$ cat src/rtl/alu_sequencer.sv
// rtl/alu_sequencer.sv - fetch/decode/execute controller for a registered 4-bit ALU
module alu_sequencer #(
    parameter int PC_W     = 4,
    parameter int START_PC = 0
) (
    input  logic            Clk,
    input  logic            Rst,
    input  logic            Start,
    output logic            Busy,
    output logic            Done,
    output logic [PC_W-1:0] Imem_addr,
    output logic            Imem_rd,
    input  logic [9:0]      Imem_data,
    output logic [3:0]      Alu_a,
    output logic [3:0]      Alu_b,
    output logic [3:0]      Alu_opc,
    input  logic [3:0]      Alu_out,
    input  logic            Alu_z,
    output logic [3:0]      Acc,
    output logic [PC_W-1:0] Pc
);
    typedef enum logic [2:0] {
        S_IDLE, S_FETCH, S_DECODE, S_EXEC, S_WB, S_DONE
    } state_t;

    localparam logic [3:0]      OPC_PASS_A = 4'b0011;
    localparam logic [PC_W-1:0] START      = PC_W'(START_PC);
    localparam logic [1:0]      CL_ALU     = 2'b00;
    localparam logic [1:0]      CL_JZ      = 2'b01;
    localparam logic [1:0]      CL_JMP     = 2'b10;

    state_t          state_q, state_d;
    logic [PC_W-1:0] pc_q, pc_d;
    logic [3:0]      acc_q, acc_d;
    logic [3:0]      opc_q, opc_d;
    logic [3:0]      b_q, b_d;
    logic            zf_q, zf_d;
    logic [1:0]      cls;
    logic [PC_W-1:0] jmp_tgt;
    logic [PC_W-1:0] pc_inc;

    assign cls     = Imem_data[9:8];
    assign jmp_tgt = PC_W'(Imem_data[3:0]);
    assign pc_inc  = pc_q + PC_W'(1);

    always_ff @(posedge Clk) begin
        if (Rst) begin
            state_q <= S_IDLE;
        end else begin
            state_q <= state_d;
        end
    end

    always_comb begin
        state_d = state_q;
        case (state_q)
            S_IDLE:   if (Start) state_d = S_FETCH;
            S_FETCH:  state_d = S_DECODE;
            S_DECODE: begin
                case (cls)
                    CL_ALU:  state_d = S_EXEC;
                    CL_JZ,
                    CL_JMP:  state_d = S_FETCH;
                    default: state_d = S_DONE;
                endcase
            end
            S_EXEC:   state_d = S_WB;
            S_WB:     state_d = S_FETCH;
            S_DONE:   state_d = S_IDLE;
            default:  state_d = S_IDLE;
        endcase
    end

    always_comb begin
        Busy    = (state_q != S_IDLE);
        Done    = (state_q == S_DONE);
        Imem_rd = (state_q == S_FETCH);
    end

    // ALU operand registers load only when entering EXEC; opcode drops back
    // to pass-A after WB so the free-running ALU just mirrors ACC.
    always_comb begin
        pc_d  = pc_q;
        acc_d = acc_q;
        zf_d  = zf_q;
        opc_d = opc_q;
        b_d   = b_q;
        case (state_q)
            S_IDLE: begin
                if (Start) pc_d = START;
            end
            S_DECODE: begin
                case (cls)
                    CL_ALU: begin
                        opc_d = Imem_data[7:4];
                        b_d   = Imem_data[3:0];
                    end
                    CL_JZ:   pc_d = zf_q ? jmp_tgt : pc_inc;
                    CL_JMP:  pc_d = jmp_tgt;
                    default: pc_d = pc_q;
                endcase
            end
            S_WB: begin
                acc_d = Alu_out;
                zf_d  = Alu_z;
                pc_d  = pc_inc;
                opc_d = OPC_PASS_A;
            end
            default: pc_d = pc_q;
        endcase
    end

    always_ff @(posedge Clk) begin
        if (Rst) begin
            pc_q  <= START;
            acc_q <= 4'd0;
            zf_q  <= 1'b0;
            opc_q <= OPC_PASS_A;
            b_q   <= 4'd0;
        end else begin
            pc_q  <= pc_d;
            acc_q <= acc_d;
            zf_q  <= zf_d;
            opc_q <= opc_d;
            b_q   <= b_d;
        end
    end

    assign Imem_addr = pc_q;
    assign Pc        = pc_q;
    assign Acc       = acc_q;
    assign Alu_a     = acc_q;
    assign Alu_b     = b_q;
    assign Alu_opc   = opc_q;
endmodule

$ cat config.mk
export PLATFORM = asap7
export DESIGN_NAME = alu_sequencer
export DESIGN_NICKNAME = d
export VERILOG_FILES = /design/src/rtl/alu_sequencer.sv
export SDC_FILE = /design/constraint.sdc
export NUM_CORES = 1
export LEC_CHECK = 0
export BUFFER_PORTS_ARGS = -buffer_cell BUFx2_ASAP7_75t_R
export CAP_MARGIN = 5
export CORE_MARGIN = 1
export CORE_UTILIZATION = 49
export CORNER = BC
export DETAILED_ROUTE_END_ITERATION = 10
export GPL_ROUTABILITY_DRIVEN = 0
export PLACE_DENSITY = 0.8
export SYNTH_ARGS = -nofsm -noshare
export SYNTH_HDL_FRONTEND = slang
export SYNTH_SLANG_ARGS = --single-unit
$ cat constraint.sdc
# times in ps, capacitances in fF
create_clock -name Clk -period 220 [get_ports Clk]
set_input_delay 55 -clock Clk [delete_from_list [all_inputs] [get_ports Clk]]
set_output_delay 55 -clock Clk [all_outputs]
set_load 2 [all_outputs]
==> impl_metrics.yaml, run 1 <==
grt:
  grt_max_degree: 18
  grt_usage_pct: 6.44
  grt.overflow.total: 0
  grt_pass1_vias: 1123
  grt_pass1_wl_um: 481
floorplan:
  design.core.area_um2: 29.5
  fp.dieW_um: 7.53
  rows: 20
  start_util_pct: 50.8
  die_area_um2: 56.6
  io_pins: 45
  die_h_um: 7.53
hold_path:
  holdCritPathClass: "in2reg"
  hp-start: "Rst"
  worstHoldEndpoint: "state_q[1]$_SDFFE_PP0P_"
  worstHoldPathCells: 2
detailed_routing:
  route.m3.wl_um: 131
  drt-initial-drc-count: 45
  wl_m2_um: 104
  wl_m4_um: 29
  routed_wirelength_um: 285
  vias_per_cell: 5.69
  dr.pass1.iters: 3
  vias: 1121
  wire_per_inst_um: 1.45
  drcViolationCount: 0
  ant_nets: 0
clock_network:
  clk-insertion-delay-late_ps: 35
  clock_sinks: 20
  tritoncts: "built"
  h-tree-depth: 1
  cts-root-buf: "BUFx2"
  cts.hold.buffers_added: 0
  clockBufferDepth: 2
  cts_made_buffers: 3
  cts_resized: 0
  cts_setup_buffers: 0
  clk_transition_reported_paths_ps: 28
worst_setup_path:
  crit_family: "flip-flops"
  cp-end-kind: "output port"
  critPathSlowestCell: "DFFHQNx1"
  r2r_end: "Imem_addr[1]$_SDFFE_PP0P_"
  r2r_slack_ps: 43
  cp_max_fo: 8
  critPathBufInv: 2
  cp_cell_sequence: "INVx2 > AND3x1 > BUFx2"
  worstPathRequired_ps: 165
  r2r-start: "state_q[0]$_SDFFE_PP0P_"
  arrival_ps: 145
  r2r_cells: 4
  cp-start-kind: "register"
  cp_slowest_stage_delay_ps: 58
  crit_type: "reg2out"
logic_synthesis:
  syn_area_um2: 15.0
  synth_cell_types: 25
  yosysTopAreaCell: "DFFHQNx1"
  yosys.area.top_type_share_pct: 39.0
  netlist_instances: 121
  yosys_warnings: 1
  synthTopCellsByCount: "20 x DFFHQNx1, 19 x INVx1, 14 x NAND2x1, 14 x OA211x2, 9 x BUFx2"
  synthMostInstantiatedCell: "DFFHQNx1"
  seq_area_frac_synth_pct: 39.0
  ys_top_cells_by_area: "DFFHQNx1 39%, OA211x2 11%, NAND2x1 8.2%, INVx1 5.6%, BUFx2 4.4%"
  synth-seq-cells: 20
  synth_top_flop_cell: "DFFHQNx1"
  async_flop_share_pct: 0
  synth_nets: 139
  avgSynthCellArea_um2: 0.124
timing:
  finalHoldViolCount: 0
  worst_slack_ps: 20.4
  setup_violations: 0
  relSlewSlack_pct: 78.4
  rsz0062_at_grt: "no"
  timing.final.crit_share_pct: 90.7
  slew_viol_final: 0
  max_freq_mhz: 5010
  setup_tns_ps: 0
  skew_ps: 3.46
  tightest_slew_ps: 69.2
  period_needed_ps: 200
power_and_ir_drop:
  leakagePower_uw: 0.0115
  vdd_drop_max_uv: 6860
  power_density_nw_per_um2: 15200
  p_total_uw: 279
outcome:
  status: "finished, final reports clean"
final_layout:
  diodes: 0
  drive_above_1_share_pct: 51.6
  syn_to_final_growth_pct: 22.9
  layout.nets: 176
  fin_cells: 197
place:
  dpl.hpwl_um: 228
  dp_cells: 193
  post-place-ws_ps: 40.6
  port_buffers: 44
run:
  max_cap_viol_count: 0
## stage by stage
stage	cell area (um2)	utilization [%]	hold WS, ps
after floorplan	15.0	-	43.2
after global placement	18.1	61.4	44.0
after detailed placement	18.1	61.4	44.9
after CTS	18.4	62.4	24.3
after global routing	18.4	62.4	22.7
final	18.4	62.4	24.2
## cell families after synthesis
family / count (synthesis) / synth area share, %
AOI/OAI and AO/OA: 28 / 21.2
xor gates and xnor gates: 3 / 3.22
buffers and inverters: 35 / 15.6
DFF: 20 / 39.0
and+or+nand+nor: 35 / 21.1
## where the power goes
group	internal, uW	leakage (uW)	switching, uW	total (uW)
Clock	21.2	0.000179	46.0	67.2
Combinational	32.7	0.00815	28.2	60.9
Sequential	144	0.00320	6.92	151
## registers in the layout (all words and copies together), names as in the netlist
name       cells
Acc            4
Alu_b          4
Alu_opc        4
Imem_addr      4
state_q        3
zf_q           1
## worst max path at each step
| stage | slack [ps] | cells past startpoint | startpoint | endpoint |
|---|---|---|---|---|
| 3_3_place_gp | 44 | 5 | Imem_data[8] | Alu_b[2]$_SDFFE_PP0P_ |
| 2_1_floorplan | 54 | 6 | state_q[2]$_SDFFE_PP0P_ | Alu_b[0]$_SDFFE_PP0P_ |
| 3_5_place_dp | 41 | 5 | Imem_data[8] | Alu_opc[2]$_SDFFE_PP0P_ |
| 6_report | 20 | 3 | state_q[0]$_SDFFE_PP0P_ | Done |
| 5_1_grt | 15 | 3 | state_q[2]$_SDFFE_PP0P_ | Imem_rd |
| 4_1_cts | 21 | 3 | state_q[0]$_SDFFE_PP0P_ | Done |
## placed cells by master (no fill, tap or decap), drive strengths merged, types with 4 or more instances in the layout
cell type,instances
AND3,7
AO21,5
BUF,48
DFFHQN,20
INV,23
NAND2,14
NOR2,4
OA211,14
OR2,4
## cell type report
cell class	instances	area [um2]
Timing Repair Buffer	45	3.30
Multi-Input combinational cell	66	6.79
Tap cell	40	1.17
Clock buffer	3	0.219
Sequential cell	20	5.83
Fill cell	163	11.1
Inverter	22	1.01
Clock inverter	1	0.0729
## per-layer routing
metal	part of all wire (%)	vias up	global-route usage (%)
M6	0	0	0
M1	-	463	-
M3	46	63	12.0
M5	6.7	0	3.45
M2	36	569	13.4
M4	10	26	3.02
M7	0	-	0
Note: power is estimated with default switching activity, not from simulation.
==> run 2, diff against run 1 <==
--- a/config.mk
+++ b/config.mk
@@ -8,11 +8,11 @@
 export BUFFER_PORTS_ARGS = -buffer_cell BUFx2_ASAP7_75t_R
 export CAP_MARGIN = 5
 export CORE_MARGIN = 1
-export CORE_UTILIZATION = 49
+export CORE_UTILIZATION = 44
 export CORNER = BC
 export DETAILED_ROUTE_END_ITERATION = 10
 export GPL_ROUTABILITY_DRIVEN = 0
-export PLACE_DENSITY = 0.8
+export PLACE_DENSITY = 0.76
 export SYNTH_ARGS = -nofsm -noshare
 export SYNTH_HDL_FRONTEND = slang
 export SYNTH_SLANG_ARGS = --single-unit
==> constraint.sdc (replaced) <==
# times in ps, capacitances in fF
create_clock -name Clk -period 170 [get_ports Clk]
set_input_delay 42.5 -clock Clk [delete_from_list [all_inputs] [get_ports Clk]]
set_output_delay 42.5 -clock Clk [all_outputs]
set_load 2 [all_outputs]
==> run 2 against run 1 <==
Effect of this change:
- the flow now finishes with violations (setup timing)
- clock power rose by 26%
- sequential share of layout area down 2.8 points
- via count rose by 7.5%
- critical endpoint unchanged
- largest power group unchanged
==> impl_metrics.yaml, run 2 (synthesis results as in run 1) <==
clock_network:
  cts-root-buf: "BUFx2"
  h-tree-depth: 1
  clk_transition_reported_paths_ps: 27
  cts_made_buffers: 3
  clockBufferDepth: 2
  clock_sinks: 20
  tritoncts: "built"
  clk-insertion-delay-late_ps: 35
detailed_routing:
  routed_wirelength_um: 291
  ant_nets: 0
  wire_per_inst_um: 1.35
  route.m3.wl_um: 145
  vias: 1205
  vias_per_cell: 5.60
  drcViolationCount: 0
  wl_m2_um: 100
  wl_m4_um: 27
  drt-initial-drc-count: 44
  dr.pass1.iters: 4
worst_setup_path:
  r2r_slack_ps: 0.08
  crit_type: "reg2out"
  critPathSlowestCell: "DFFHQNx2"
  timing.critical_path.to: "Done"
  startpoint: "state_q[1]$_SDFFE_PP0P_"
  cp_cell_sequence: "BUFx3 > AND3x1 > BUFx3"
  r2r-start: "state_q[1]$_SDFFE_PP0P_"
  cpMostUsedCell: "BUFx3"
  r2r_cells: 6
  worstPathRequired_ps: 128
  cp-start-kind: "register"
  cp-end-kind: "output port"
  r2r_end: "Alu_b[2]$_SDFFE_PP0P_"
  cp_slowest_stage_delay_ps: 52
  cp_max_fo: 6
  arrival_ps: 137
place:
  dpl.hpwl_um: 236
  port_buffers: 44
grt:
  grt.overflow.total: 0
  grt_usage_pct: 6.25
  grt_pass1_wl_um: 503
  grt_max_degree: 18
  grt_pass1_vias: 1280
floorplan:
  die_h_um: 7.83
  die_area_um2: 61.3
  rows: 21
  design.core.area_um2: 32.8
  fp.dieW_um: 7.83
  io_pins: 45
  start_util_pct: 45.7
final_layout:
  fillers: 180
  diodes: 0
  syn_to_final_growth_pct: 35.1
  seqCellArea_um2: 5.85
  mostFrequentLayoutCells: "45 x BUFx2, 19 x DFFHQNx1, 19 x INVx1, 16 x BUFx3"
  mostFrequentLayoutCell: "BUFx2"
  layout.nets: 192
  drive_above_1_share_pct: 58.4
  multi_input_area_um2: 6.94
timing:
  finalHoldViolCount: 0
  worst_slack_ps: -9.38
  setup_violations: 3
  slew_viol_final: 0
  setup_tns_ps: -23.6
  rsz0062_at_grt: "yes"
  timing.final.crit_share_pct: 106
  max_freq_mhz: 5570
  period_needed_ps: 179
  skew_ps: 3.24
  tightest_slew_ps: 38.7
  relSlewSlack_pct: 87.9
power_and_ir_drop:
  leakagePower_uw: 0.0138
  seqPwrFrac_pct: 51.2
  power.internal_uw: 270
  power_density_nw_per_um2: 18600
  pwr-share-comb_pct: 26.3
  vdd_drop_max_uv: 11500
  clockPowerShare_pct: 22.5
  switching_power_uw: 106
  p_total_uw: 377
  power.share.switching_pct: 28.2
hold_path:
  worstHoldPathCells: 2
  holdCritPathClass: "in2reg"
outcome:
  failed_checks: "setup timing"
  status: "finished with violations"
run:
  max_cap_viol_count: 0
==> run 2: cell count changes in the layout (fill, tap and decap cells not counted) <==
cell,delta
DFFHQNx1,-1
DFFHQNx2,+1
AO21x2,+1
BUFx6f,+3
BUFx2,-2
OR3x2,+1
AND3x1,-1
BUFx3,+15
AND3x4,+1
AO21x1,-1
OR3x1,-1
==> run 2: how the worst min path moves through the flow <==
stage | from | endpoint | slack, ps
after global routing | Rst | state_q[1]$_SDFFE_PP0P_ | 14
after detailed placement | Alu_opc[0]$_SDFFE_PP1P_ | Alu_opc[0]$_SDFFE_PP1P_ | 44
final | Rst | state_q[1]$_SDFFE_PP0P_ | 15
after floorplan | Rst | state_q[1]$_SDFFE_PP0P_ | 39
after CTS | Rst | state_q[1]$_SDFFE_PP0P_ | 15
after global placement | Alu_opc[1]$_SDFFE_PP1P_ | Alu_opc[1]$_SDFFE_PP1P_ | 44
==> run 2: timing repair <==
| item | CTS | global route |
|---|---|---|
| endpoints found under the setup margin | 3 | 16 |
| setup buffers | 6 | 1 |
| pin swaps | 3 | 2 |
| gates resized for setup | 5 | 3 |
| hold buffers | 0 | 0 |
==> run 2: cell type report <==
class / count / area share, %
multi-input combinational: 66 / 34.3
sequential: 20 / 28.9
timing repair buffer: 61 / 24.2
tap: 42 / 6.06
inverter: 22 / 4.98
clock buffer: 3 / 1.08
clock inverter: 1 / 0.361
==> run 2: routing by layer <==
metal  global-route usage, %  vias up  part of all wire [%]
M1                         -      495                     -
M2                      12.3      598                    34
M3                      13.1       80                    50
M4                      2.64       32                   9.3
M5                      2.45        0                   5.8
M6                         0        0                     0
M7                         0        -                     0
==> run 2: metrics by stage <==
stage                     utilization [%]  instances  worst slack, ps  area [um2]  hold slack, ps
after detailed placement             58.2        204             2.73        19.1            44.0
final                                61.7        215            -9.38        20.2            15.0
after CTS                            61.2        214            -8.64        20.0            14.8
after global routing                 61.7        215            -14.0        20.2            14.1
after global placement               58.2        204             4.50        19.1            44.1
after floorplan                         -        121             3.89        15.0            38.8
==> run 2: worst max-delay path: cells and delay by family (launching register included) <==
family | cells | cell delay, ps
and+or+nand+nor | 1 | 18
DFF | 1 | 52
buffers and inverters | 2 | 31
==> run 2: power groups by stage <==
stage | logic (uW) | clock network [uW] | registers [uW]
2_1_floorplan | 62.8 | 0 | 200
3_3_place_gp | 89.0 | 0 | 201
3_5_place_dp | 90.2 | 0 | 201
4_1_cts | 96.9 | 86.0 | 193
5_1_grt | 103 | 90.7 | 194
6_report | 99.0 | 84.6 | 193
==> run 3, diff against run 2 <==
--- a/config.mk
+++ b/config.mk
@@ -7,12 +7,12 @@
 export LEC_CHECK = 0
 export BUFFER_PORTS_ARGS = -buffer_cell BUFx2_ASAP7_75t_R
 export CAP_MARGIN = 5
-export CORE_MARGIN = 1
+export CORE_MARGIN = 2.5
 export CORE_UTILIZATION = 44
 export CORNER = BC
 export DETAILED_ROUTE_END_ITERATION = 10
 export GPL_ROUTABILITY_DRIVEN = 0
-export PLACE_DENSITY = 0.76
+export PLACE_DENSITY = 0.83
 export SYNTH_ARGS = -nofsm -noshare
 export SYNTH_HDL_FRONTEND = slang
 export SYNTH_SLANG_ARGS = --single-unit
==> run 3 against run 2 <==
Effect of this change:
- the flow still finishes with violations (setup timing)
- combinational power shrank 8.1%
- clock-buffer cell count is the same
- flip-flop and latch count is the same
- wire length rose by 21%
- clock power up 2%
- fmax is 0.54% higher
- sequential share of layout area up 1.2 points
==> impl_metrics.yaml, run 3 (synthesis results as in run 1) <==
floorplan:
  fp.dieW_um: 10.8
  rows: 20
  start_util_pct: 47.9
  io_pins: 45
  design.core.area_um2: 31.2
  die_area_um2: 117
  die_h_um: 10.8
run:
  max_cap_viol_count: 0
timing:
  setup_tns_ps: -34.2
  period_needed_ps: 178
  timing.final.crit_share_pct: 105
  setup_violations: 7
  rsz0062_at_grt: "yes"
  tightest_slew_ps: 38.5
  slew_viol_final: 0
  skew_ps: 2.20
  worst_slack_ps: -8.42
  max_freq_mhz: 5600
  relSlewSlack_pct: 88.0
  finalHoldViolCount: 0
detailed_routing:
  wl_m4_um: 40
  ant_nets: 0
  wire_per_inst_um: 1.71
  routed_wirelength_um: 352
  route.m3.wl_um: 144
  vias: 1159
  drcViolationCount: 0
  dr.pass1.iters: 3
  wl_m2_um: 132
  drt-initial-drc-count: 45
  vias_per_cell: 5.63
grt:
  grt_pass1_wl_um: 554
  grt_pass1_vias: 1155
  grt_max_degree: 18
  grt_usage_pct: 3.59
  grt.overflow.total: 0
final_layout:
  mostFrequentLayoutCells: "44 x BUFx2, 19 x DFFHQNx1, 19 x INVx1, 14 x OA211x2, 13 x NAND2x1"
  syn_to_final_growth_pct: 29.8
  fin_cells: 206
  final_core_util_pct: 62.2
  layout.nets: 185
  mostFrequentLayoutCell: "BUFx2"
  drive_above_1_share_pct: 55.4
  multi_input_area_um2: 6.85
  seqCellArea_um2: 5.85
  diodes: 0
  fillers: 171
clock_network:
  cts.hold.buffers_added: 0
  clk-insertion-delay-late_ps: 35
  tritoncts: "built"
  cts-root-buf: "BUFx2"
  h-tree-depth: 1
  clk_transition_reported_paths_ps: 26
  clockBufferDepth: 2
  cts_made_buffers: 3
  clock_sinks: 20
outcome:
  status: "finished with violations"
  failed_checks: "setup timing"
worst_setup_path:
  crit_type: "reg2out"
  cp_max_fo: 5
  worstPathRequired_ps: 128
  arrival_ps: 136
  cp-start-kind: "register"
  cp-end-kind: "output port"
power_and_ir_drop:
  vdd_drop_max_uv: 11100
  leakagePower_uw: 0.0129
  power_density_nw_per_um2: 19100
place:
  dp_cells: 198
  post-place-ws_ps: 3.19
  port_buffers: 44
  dpl.hpwl_um: 297
hold_path:
  holdCritPathClass: "in2reg"
==> run 3: changes by cell type in the layout (fill, tap and decap cells not counted), sizes merged <==
cell,previous run,this run
BUF,64,57
==> run 3: through the flow <==
stage | total power [uW] | hold slack, ps | area [um2]
global placement | 287 | 44.1 | 18.6
finish | 371 | 14.4 | 19.4
global route | 382 | 13.3 | 19.4
floorplan | 263 | 38.8 | 15.0
CTS | 373 | 14.1 | 19.4
detailed placement | 288 | 44.4 | 18.6
==> run 3: area by class of cell <==
class,count,area share (%)
timing repair buffer,54,21.8
sequential,20,30.1
multi-input combinational,66,35.3
tap,40,6.01
inverter,22,5.26
clock inverter,1,0.375
clock buffer,3,1.13
==> run 3: routing by layer <==
metal  vias up  part of all wire (%)  track usage [%]
M1         481                     -                -
M2         574                    38             6.93
M3          75                    41             6.33
M4          27                    11             2.52
M5           2                   9.7             1.99
M6           0                     0                0
M7           -                     0                0
==> run 3: final timing paths <==
check / startpoint / to / slack [ps] / cells after the start
max: state_q[2]$_SDFFE_PP0P_ / Busy / -8 / 4
min: Rst / state_q[1]$_SDFFE_PP0P_ / 14 / 2
max reg2reg: state_q[1]$_SDFFE_PP0P_ / Imem_addr[0]$_SDFFE_PP0P_ / -4 / 6
min reg2reg: Alu_opc[0]$_SDFFE_PP1P_ / Alu_opc[0]$_SDFFE_PP1P_ / 45 / 2
==> run 3: repair_timing <==
item	4_1_cts	5_1_grt
endpoints found under the setup margin	3	11
pin swaps	2	0
setup buffers	4	0
resized for setup	6	0
endpoints found under the hold margin	0	0
==> run 3: where the power goes <==
group,total [uW],internal (uW),switching [uW],leakage (uW)
logic,91.0,49.9,41.1,0.00949
registers,194,187,7.03,0.00324
clock network,86.4,27.4,59.0,0.000179
total,371,264,107,0.0129
==> run 3: worst max-delay path, stage by stage, from the launching register on <==
cell      delay [ps]
DFFHQNx1          43
BUFx3             19
AND3x1            19
INVx1              6
BUFx3             13
